--- src/rtl/alu_pkg.sv ---
// rtl/alu_pkg.sv - shared types and constants for the sequential divider
package alu_pkg;

  typedef enum logic [1:0] {
    S_IDLE = 2'd0,
    S_RUN  = 2'd1,
    S_FIX  = 2'd2,
    S_DONE = 2'd3
  } state_t;

  localparam int DEF_WIDTH = 32;

  // Divide-by-zero quotient is all-ones at any width: replicate this bit.
  localparam logic DBZ_Q_FILL = 1'b1;

endpackage

--- src/rtl/alu_div_step.sv ---
// rtl/alu_div_step.sv - one restoring shift-subtract step of the divider
module alu_div_step
  import alu_pkg::*;
#(
  parameter int WIDTH = DEF_WIDTH
) (
  input  logic [WIDTH-1:0] rem_in,
  input  logic [WIDTH-1:0] divisor,
  input  logic             dvd_bit,
  output logic [WIDTH-1:0] rem_out,
  output logic             q_bit
);

  logic [WIDTH:0] shifted;
  logic [WIDTH:0] diff;

  // rem_in < divisor, so a borrow shows up exactly in the top bit of diff.
  always_comb begin
    shifted = {rem_in, dvd_bit};
    diff    = shifted - {1'b0, divisor};
    q_bit   = ~diff[WIDTH];
    rem_out = q_bit ? diff[WIDTH-1:0] : shifted[WIDTH-1:0];
  end

endmodule

--- src/rtl/alu_div_seq.sv ---
// rtl/alu_div_seq.sv - multi-cycle signed/unsigned restoring divider
module alu_div_seq
  import alu_pkg::*;
#(
  parameter int WIDTH = DEF_WIDTH
) (
  input  logic             clk,
  input  logic             rst,
  input  logic             start,
  input  logic             is_signed,
  input  logic [WIDTH-1:0] a,
  input  logic [WIDTH-1:0] b,
  output logic             busy,
  output logic             done,
  output logic [WIDTH-1:0] quotient,
  output logic [WIDTH-1:0] remainder,
  output logic             div_by_zero
);

  localparam int CW = $clog2(WIDTH) + 1;

  state_t           state, state_nxt;
  logic [CW-1:0]    cnt;
  logic [WIDTH-1:0] dvd, dsr, rem, q_work;
  logic [WIDTH-1:0] rem_nxt, a_abs, b_abs;
  logic             q_bit, neg_q, neg_r, last_step;

  assign a_abs     = (is_signed && a[WIDTH-1]) ? -a : a;
  assign b_abs     = (is_signed && b[WIDTH-1]) ? -b : b;
  assign last_step = (cnt == CW'(WIDTH - 1));

  alu_div_step #(.WIDTH(WIDTH)) u_step (
    .rem_in  (rem),
    .divisor (dsr),
    .dvd_bit (dvd[WIDTH-1]),
    .rem_out (rem_nxt),
    .q_bit   (q_bit)
  );

  always_ff @(posedge clk) begin
    if (rst) state <= S_IDLE;
    else     state <= state_nxt;
  end

  always_comb begin
    state_nxt = state;
    case (state)
      S_IDLE:  if (start) state_nxt = (b == '0) ? S_DONE : S_RUN;
      S_RUN:   if (last_step) state_nxt = S_FIX;
      S_FIX:   state_nxt = S_DONE;
      S_DONE:  state_nxt = S_IDLE;
      default: state_nxt = S_IDLE;
    endcase
  end

  always_comb begin
    busy = (state != S_IDLE);
    done = (state == S_DONE);
  end

  always_ff @(posedge clk) begin
    if (rst) begin
      cnt         <= '0;
      dvd         <= '0;
      dsr         <= '0;
      rem         <= '0;
      q_work      <= '0;
      neg_q       <= 1'b0;
      neg_r       <= 1'b0;
      quotient    <= '0;
      remainder   <= '0;
      div_by_zero <= 1'b0;
    end else begin
      case (state)
        S_IDLE: begin
          if (start) begin
            if (b == '0) begin
              quotient    <= {WIDTH{DBZ_Q_FILL}};
              remainder   <= a;
              div_by_zero <= 1'b1;
            end else begin
              dvd         <= a_abs;
              dsr         <= b_abs;
              rem         <= '0;
              q_work      <= '0;
              cnt         <= '0;
              neg_q       <= is_signed && (a[WIDTH-1] != b[WIDTH-1]);
              neg_r       <= is_signed && a[WIDTH-1];
              div_by_zero <= 1'b0;
            end
          end
        end
        S_RUN: begin
          rem    <= rem_nxt;
          q_work <= {q_work[WIDTH-2:0], q_bit};
          dvd    <= {dvd[WIDTH-2:0], 1'b0};
          cnt    <= cnt + CW'(1);
        end
        // Most-negative / -1 needs no special case: negating 2^(W-1) wraps to itself.
        S_FIX: begin
          quotient  <= neg_q ? -q_work : q_work;
          remainder <= neg_r ? -rem : rem;
        end
        default: ;
      endcase
    end
  end

endmodule

--- config.mk ---
export PLATFORM = asap7
export DESIGN_NAME = alu_div_seq
export DESIGN_NICKNAME = d
export VERILOG_FILES = /design/src/rtl/alu_pkg.sv /design/src/rtl/alu_div_step.sv /design/src/rtl/alu_div_seq.sv
export SDC_FILE = /design/constraint.sdc
export NUM_CORES = 1
export LEC_CHECK = 0
export BUFFER_PORTS_ARGS = -buffer_cell BUFx4_ASAP7_75t_R
export CORE_ASPECT_RATIO = 0.6
export CORE_UTILIZATION = 50
export CORNER = BC
export CTS_CLUSTER_SIZE = 14
export DETAILED_ROUTE_END_ITERATION = 16
export PLACE_DENSITY = 0.8
export REMOVE_ABC_BUFFERS = 1
export SYNTH_ARGS = -nofsm -noshare
export SYNTH_HDL_FRONTEND = slang
export SYNTH_SLANG_ARGS = --single-unit
--- constraint.sdc ---
# times in ps, capacitances in fF
create_clock -name clk -period 357 [get_ports clk]
set_clock_uncertainty 10 [all_clocks]
set_input_delay 0 -clock clk [delete_from_list [all_inputs] [get_ports clk]]
set_output_delay 0 -clock clk [all_outputs]
set_load 2 [all_outputs]
; ---- Word level (Yosys, flattened, before mapping)
; Cells that the tools add are included.
[op_classes]
n_reduce_logical = 13
addsub = 6
bitwise = 2
eq_ne = 9
n_mux = 26
[ops]
columns = operator, n
row1 = $mux 32, 13
row2 = $pmux 32 s2, 5
row3 = $neg 32->32, 4
row4 = $sub 33x32->33, 1
row5 = $logic_not 32->1, 1
row6 = $mux 6, 2
row7 = $pmux 6 s2, 1
row8 = $reduce_and 3->1, 3
row9 = $ne 2x2->1 const B, 4
row10 = $pmux 2 s4, 1
row11 = $add 6x1->6 const B, 1
row12 = $eq 6x5->1 const B, 1
row13 = $mux 2, 3
row14 = $reduce_bool 2->1, 3
row15 = $eq 2x2->1 const B, 2
row16 = $reduce_and 2->1, 2
row17 = $logic_and 1x1->1, 3
row18 = $eq 2x1->1 const B, 1
row19 = $logic_not 2->1, 1
row20 = $not 1->1, 2
row21 = $mux 1, 1
row22 = $ne 1x1->1, 1
[word_totals]
in_bits = 68
register_bits = 203
wordCells = 67
out_inout_bits = 67

; ---- Depth between registers and ports, before layout
; Gate-level depths: netlist of the first run.
[logic_depth]
depth_word = 5
depth_mapped = 14
ltp_nobuf = 13

; ---- Hierarchy
; Synthesis of the first run repeated with hierarchy kept, for this count alone.
[unflattened]
hier_cells = 1810
hier_area_um2 = 223.934
[by_module_without_submodules]
columns = module, cells_each, area_per_inst_um2, seq_area_each_um2, n_inst
row1 = alu_div_seq, 1354, 173.764, 59.195, 1
row2 = alu_div_step, 456, 50.170, 0.000, 1

; ---- Worst setup path after synthesis of the first run
; No wires, ideal clock.
[synth_path]
path_type = register to register
startpoint = register rem[0]
endpoint = register rem[29]
required_ps = 331.6
synth_period_minus_slack_ps = 363.3
n_path_buf = 2
setup_slack_ps = -6.3
stages_incl_launch_ff = 15
arrival_time_ps = 337.9
setup_time_ps = 15.4
cell_sequence = DFFHQNx1 -> BUFx2 -> INVx1 -> FAx1 -> INVx1 -> MAJx2 -> AO211x2 -> NAND3x1 -> AND3x1 -> OA21x2 -> NAND3x1 -> AND2x2 -> BUFx2 -> OR5x1 -> NAND2x2
[synth_via]
elab_chain_len = 3
[synth_rtl]
columns = element, line_no
row1 = start: declaration, alu_div_seq.sv:24  ; logic [WIDTH-1:0] dvd, dsr, rem, q_work;
row2 = start signal: assignment, alu_div_seq.sv:94  ; rem <= rem_nxt;
row3 = $sub 33x32->33, alu_div_step.sv:20  ; diff = shifted - {1'b0, divisor};
row4 = $mux 32, alu_div_step.sv:22  ; rem_out = q_bit ? diff[WIDTH-1:0] : shifted[WIDTH-1:0];
row5 = $pmux 32 s2, alu_div_seq.sv:74  ; case (state)
; No other way between the ends.
; A chain may end at the register's enable or synchronous reset.

; ---- Worst setup path in the final report of the first run
[layout_path]
startpoint = register rem[0]
endpoint = register rem[11]
; The elaborated chain is that of the path after synthesis.

==> summary.txt, run 1 <==
Clock network
  • Root Driver: BUFx8
  • H-tree level count: 1
  • Clk slew on worst S/H paths: 11 ps
  • Post_cts resized: 0
  • Cts bufs inserted: 18
  • Max clock buf depth: 3
  • CTS tree: done
  • Postcts setup bufs: 0
  • Sink Count: 203
  • Insertion delay to the later sink of the worst-skew pair: 66 ps

Timing
  • Max Slew Vio Count: 0
  • Slew @ Worst Pin: around 160 ps
  • Final Hold Fails: 0
  • Crit share post-route: 98.14%
  • Fin Hold WS: 1.744 ps
  • Final Setup Violations: 0
  • Fmax achieved: approximately 2.9 GHz
  • Shortest period the worst path allows: 350.4 ps
  • Max_slew headroom: 50.83%
  • RSZ-0062 raised after global routing: yes
  • Post-route setup TNS: 0 ps

Logic synthesis
  • Yosys reg bits: roughly 200
  • Area share of the largest cell type after synthesis: ~28%
  • Synth Flop Type: DFFHQNx1
  • Post-synth top cells: DFFHQNx1, XNOR2x2, INVx1, AND2x2, AO21x1
  • Post-Syn Area: between 200 and 250 sq um
  • Seq/Total Area, Yosys: between 20% and 30%
  • Ranking of synthesized cells by area: DFFHQNx1, XNOR2x2, AND2x2
  • Avg Cell Area, Syn: about 0.13 sq um
  • Yosys cell types: 42
  • Cell taking the most area after synthesis: DFFHQNx1
  • Post-synth ARST share: 0%
  • YS warnings: 1
  • Mapped Cells: 1639
  • Count leader, synth: DFFHQNx1

Critical path
  • Crit end category: flip-flop
  • Worst Path Required: around 410 ps
  • Worst r2r src: rem[0]
  • CP Max Fanout: 10
  • Crit path launch type: flip-flop
  • Crit. Startpoint: rem[0]
  • CP Class: flip-flop to flip-flop
  • CP Data Arrival Time: around 400 ps

Floorplanning
  • # IOs: 135
  • Starting Density: roughly 51%
  • Core Region: around 410 sq um
  • Die height: roughly 18 um
  • Die footprint: around 500 sq um
  • Cell Rows: 58
  • Die Wd: ~28 um

Global route
  • M2 usage: 32.14%
  • First-pass GRT wire length: 8159 um
  • Grt ovf: 0
  • Largest net degree at the start of global routing: 60
  • Vias in the first global route: approximately 16000
  • GR Layer Usage M4: ~4%
  • GR M3 Demand/Resource: 22.47%
  • GR peak layer: M2
  • Gr usage total: 12.37%

Finish
  • Layout Nets: around 2100
  • Fraction of layout cells with a size suffix above 1: between 50% and 60%
  • Final Cell Area: 248.4 sq um
  • Register area: 59.19 sq um
  • Layout area overhead: 19.01%
  • Multi-input logic area: around 130 sq um
  • Number of fill cells: approximately 2000
  • Ant. Diodes: 0

Pwr
  • Total power: around 2.9 mW
  • Worst IR Drop VDD: ~0.0055 V
  • PwrDens: roughly 12000 mW/mm^2
  • Pleak: around 180 nW

Route
  • Via density: slightly above 8
  • Post-DR wirelength/cell: ~2.5 um
  • DRC: 0
  • Number of vias in the routed layout: about 18000
  • Number of DRC markers in iteration 0: roughly 480
  • Post-Route WL: around 5400 um
  • First-pass detailed-route iteration total: 5
  • DRT antenna net count: 0

Run status
  • Status: finished, final reports clean

Min path
  • Hold path startpoint: a[7]
  • Worst Hold Class: input port to flip-flop

Place
  • GPL Wtd Cong: approximately 0.64
  • Port buffer count: 134
  • Post-Place Cell Area: 223.1 sq um
  • Detailed Place HPWL: ~3700 um

Flow run
  • Max_cap viols: 0
[flip-flops by register name (all words and copies together), names as in the netlist]
register,cells
quotient,32
cnt,6
neg_r,1
remainder,32
dsr,32
state,2
q_work,32
rem,32
div_by_zero,1
dvd,32
neg_q,1
[power by group]
group | switching (mW) | total [mW] | internal, mW
logic | 0.552 | 1.19 | 0.639
clock network | 0.338 | 0.786 | 0.448
registers | 0.0484 | 0.966 | 0.917
[cells by family after synthesis]
kind of cell    after synthesis  share of synthesized area, %
xor+xnor                    186                         14.29
buf+inv                     281                         7.804
simple gates                461                         20.11
fa+ha+maj                    26                         1.670
compound gates              482                         27.76
flops                       203                         28.36
[repair_timing]
action | CTS | global route
hold buffers | 267 | 1
endpoints found under the setup margin | 0 | 1
hold endpoints to repair | 129 | 1
[critical path, stage by stage, from the launching register on]
cell      delay [ps]
DFFHQNx1          43
INVx1             19
FAx1              29
INVx1             12
MAJx2             23
AO211x2           21
NAND3x1           14
AND3x1            30
OA21x2            26
AO21x1            28
BUFx6f            21
AO21x1            16
XNOR2x2           24
AO32x1            22
[path summary, 6_finish.rpt]
kind	to	slack, ps	cells past startpoint
worst max-delay path	rem[11]	7	13
worst min-delay path	dvd[8]	2	7
worst max register to register	rem[11]	7	13
worst min register to register	remainder[22]	30	1
[cell usage in the layout, fill, tap and decap left out, types with 51 or more instances in the layout]
master,instances
XNOR2x2,165
OA21x2,64
AO21x1,119
BUFx4,134
NAND2x1,87
DFFHQNx1,203
OA211x2,72
INVx1,156
AND2x2,130
BUFx3,51
OR3x1,59
BUFx2,268
AND3x1,51
[final cells by class]
class | instances | area share, %
Clock buffer | 19 | 2.278
Clock inverter | 1 | 0.04696
Inverter | 157 | 2.771
Multi-Input combinational cell | 1155 | 53.66
Sequential cell | 203 | 23.83
Tap cell | 146 | 1.714
Timing Repair Buffer | 462 | 15.70
[metal layers]
layer / vias to the layer above / share of wire, % / wire length (um)
M1: 6443 / - / -
M2: 9440 / 38 / 2015
M3: 1470 / 44 / 2359
M4: 162 / 16 / 846
M5: 0 / 2.6 / 142
M6: 0 / 0 / 0
M7: - / 0 / 0
[stage by stage]
stage / util [%] / worst slack (ps) / instances
2_1_floorplan: - / -77.43 / 1515
3_3_place_gp: 54.16 / 7.592 / 1855
3_5_place_dp: 54.16 / 3.959 / 1855
4_1_cts: 60.29 / 11.09 / 2142
5_1_grt: 60.31 / -0.4003 / 2143
6_report: 60.31 / 6.636 / 2143
No activity file was read; power rests on OpenSTA's default activity.
==> inputs of run 2 (changes only) <==
Settings changed: HOLD_SLACK_MARGIN set to 2.0.
==> run 2 against run 1 <==
Utilization increased by 0.50 points. Fmax about the same. Critical path depth decreased by 1. Sequential share of layout area decreased by 0.19 points. Die area unchanged. First-iteration DRC count increased by 8.1%.
==> summary.txt, run 2 (same netlist as run 1, synthesis figures left out) <==
Run status
  • Status: finished, final reports clean

Finish
  • Leading cell type in the layout, fill and taps excluded: BUFx2
  • Post-route insts no fill: 2171 (+1.3%)
  • Fraction of layout cells with a size suffix above 1: 52.25% (+0.67 points)
  • Layout Nets: 2094 (+1.4%)
  • Final core utilization: 60.81% (+0.50 points)
  • Layout area overhead: 19.99%
  • Commonest non-fill, non-tap cells in the layout: BUFx2, DFFHQNx1, XNOR2x2, INVx1, BUFx4
  • Ant. Diodes: 0 (unchanged)
  • Number of fill cells: 1991 (-0.30%)

Floorplanning
  • Core Region: 411.8 sq um (unchanged)
  • Starting Density: 50.68% (unchanged)
  • Die footprint: 505.8 sq um (unchanged)
  • Die height: 17.83 um (unchanged)
  • Cell Rows: 58 (unchanged)
  • # IOs: 135 (unchanged)
  • Die Wd: 28.38 um (unchanged)

Critical path
  • Slowest stage delay, CP: 45 ps (+3 ps)
  • Worst r2r src: rem[0]
  • Worst Path Required: 402 ps (-5 ps)
  • FF-to-FF setup slack: 7 ps (about the same)
  • Crit path launch type: flip-flop
  • Crit. Startpoint: rem[0]
  • CP Class: flip-flop to flip-flop
  • Worst setup endpoint: rem[24]
  • Reg-to-Reg End: rem[24]
  • Cell family with most CP delay: simple AND/OR/NAND/NOR gates
  • Worst path cell trace: INVx1 > FAx1 > INVx1 > MAJx2 > AO211x2 > NAND3x1 > AND3x1 > OA21x2 > NAND3x1 > NAND2x1 > AND3x1 > OR2x2
  • Slowest cell on the critical path: NAND2x1
  • Crit end category: flip-flop
  • Crit. path cell count: 12 (-1)
  • Buf/Inv on CP: 2 (-1)
  • CP Data Arrival Time: 395 ps (-5 ps)
  • R2R depth: 12 (-1)
  • CP Max Fanout: 9 (-1)

Timing
  • Shortest period the worst path allows: 350.3 ps (-0.02570 ps)
  • Final Hold Fails: 0 (unchanged)
  • Crit share post-route: 98.13% (about the same)
  • RSZ-0062 raised after global routing: yes
  • Final Setup Violations: 0 (unchanged)
  • Max_slew headroom: 51.03% (+0.21 points)
  • Fin Hold WS: 4.198 ps (+2.454 ps)
  • Setup WS post-layout: 6.661 ps (+0.02570 ps)
  • Fmax achieved: 2.854 GHz (about the same)
  • Slew @ Worst Pin: 156.7 ps (-0.6671 ps)
  • Max Slew Vio Count: 0 (unchanged)

Place
  • Port buffer count: 134 (unchanged)
  • Placement Setup Slack: 3.959 ps (unchanged)
  • Detailed Place HPWL: 3688 um (unchanged)
  • GPL Wtd Cong: 0.6357 (unchanged)
  • Dpl cells: 1855 (unchanged)

Global route
  • Grt ovf: 0 (unchanged)
  • Vias in the first global route: 15790 (+0.67%)
  • Largest net degree at the start of global routing: 60 (unchanged)
  • Gr usage total: 12.43% (+0.067 points)
  • First-pass GRT wire length: 8202 um (+0.53%)

Pwr
  • Switching power of the nets: 941.7 uW (+0.28%)
  • PwrDens: 11780 mW/mm^2 (-0.60%)
  • Clock Power Share: 26.7% (about the same)
  • Worst IR Drop VDD: 0.005520 V (+0.25%)
  • Comb pwr share: 40.6% (about the same)
  • Pleak: 179.3 nW (+0.91%)
  • Pint: 2.008 mW (+0.19%)
  • Seq pwr share: 32.7% (about the same)
  • Switching share of total power: 31.92% (about the same)

Route
  • DRC: 0 (unchanged)
  • DRT antenna net count: 0 (unchanged)
  • Via density: 8.043 (-1.6%)
  • Post-DR wirelength/cell: 2.485 um (-0.72%)
  • Number of vias in the routed layout: 17460 (-0.31%)
  • Number of DRC markers in iteration 0: 523 (+8.1%)
  • Post-Route WL: 5396 um (+0.58%)
  • First-pass detailed-route iteration total: 4 (-1)

Clock network
  • Max clock buf depth: 3 (unchanged)
  • CTS tree: done
  • Post_cts resized: 0 (unchanged)
  • H-tree level count: 1 (unchanged)
  • Root Driver: BUFx8
  • Insertion delay to the later sink of the worst-skew pair: 66 ps (about the same)
  • Cts bufs inserted: 18 (unchanged)
  • Sink Count: 203 (unchanged)
  • Clk slew on worst S/H paths: 11 ps (about the same)

Min path
  • Worst Hold Class: input port to flip-flop
  • Hold path startpoint: b[5]

Flow run
  • Max_cap viols: 0 (unchanged)
==> run 2: cell type report <==
cell class	instances	area [sq um]	share of cell area, %
clock buffers	19	5.657	2.259
clock inverters	1	0.1166	0.04658
inverters	157	6.882	2.748
multi-input cells	1155	133.3	53.22
flip-flops and latches	203	59.19	23.64
well taps	146	4.257	1.700
repair buffers	490	41.03	16.38
==> run 2: how the worst min path moves through the flow <==
stage | to | slack [ps] | cells past startpoint
after floorplan | cnt[1] | -15 | 1
after global placement | dsr[16] | 19 | 3
after detailed placement | dsr[16] | 19 | 3
after CTS | remainder[23] | 2 | 6
after global routing | dsr[5] | 3 | 6
final | dsr[5] | 4 | 6
==> run 2: metal layers <==
layer,GRT usage [%],up-vias,wire (um)
M5,1.904,0,133
M7,0,-,0
M3,22.72,1387,2378
M6,0,0,0
M2,32.24,9415,2032
M1,-,6499,-
M4,4.123,160,851
==> run 2: metrics by stage <==
| step | TNS (ps) | power (mW) | instance area (sq um) |
|---|---|---|---|
| finish | 0 | 2.950 | 250.4 |
| global route | -0.3604 | 3.008 | 250.4 |
| CTS | 0 | 2.927 | 250.4 |
| detailed placement | 0 | 2.078 | 223.1 |
| global placement | 0 | 2.066 | 223.1 |
| floorplan | -7148 | 1.876 | 199.3 |
==> run 2: tightest hold or removal path, delay by kind of cell <==
kind                   cells  cell delay, ps
buffers and inverters      4              53
AO/OA/AOI/OAI              1              21
XOR/XNOR                   1              18
==> run 2: power by group through the flow <==
stage                     registers (mW)  clock network [mW]  logic (mW)
final                              0.966               0.787        1.20
after global routing               0.967               0.811        1.23
after CTS                          0.966               0.783        1.18
after detailed placement           0.989                   0        1.09
after global placement             0.988                   0        1.08
after floorplan                    0.996                   0       0.881
==> run 2: timing repair <==
item / CTS / global route
endpoints found under the setup margin: 0 / 1
setup buffers: 0 / 0
hold endpoints to repair: 132 / 0
hold buffers: 296 / 0
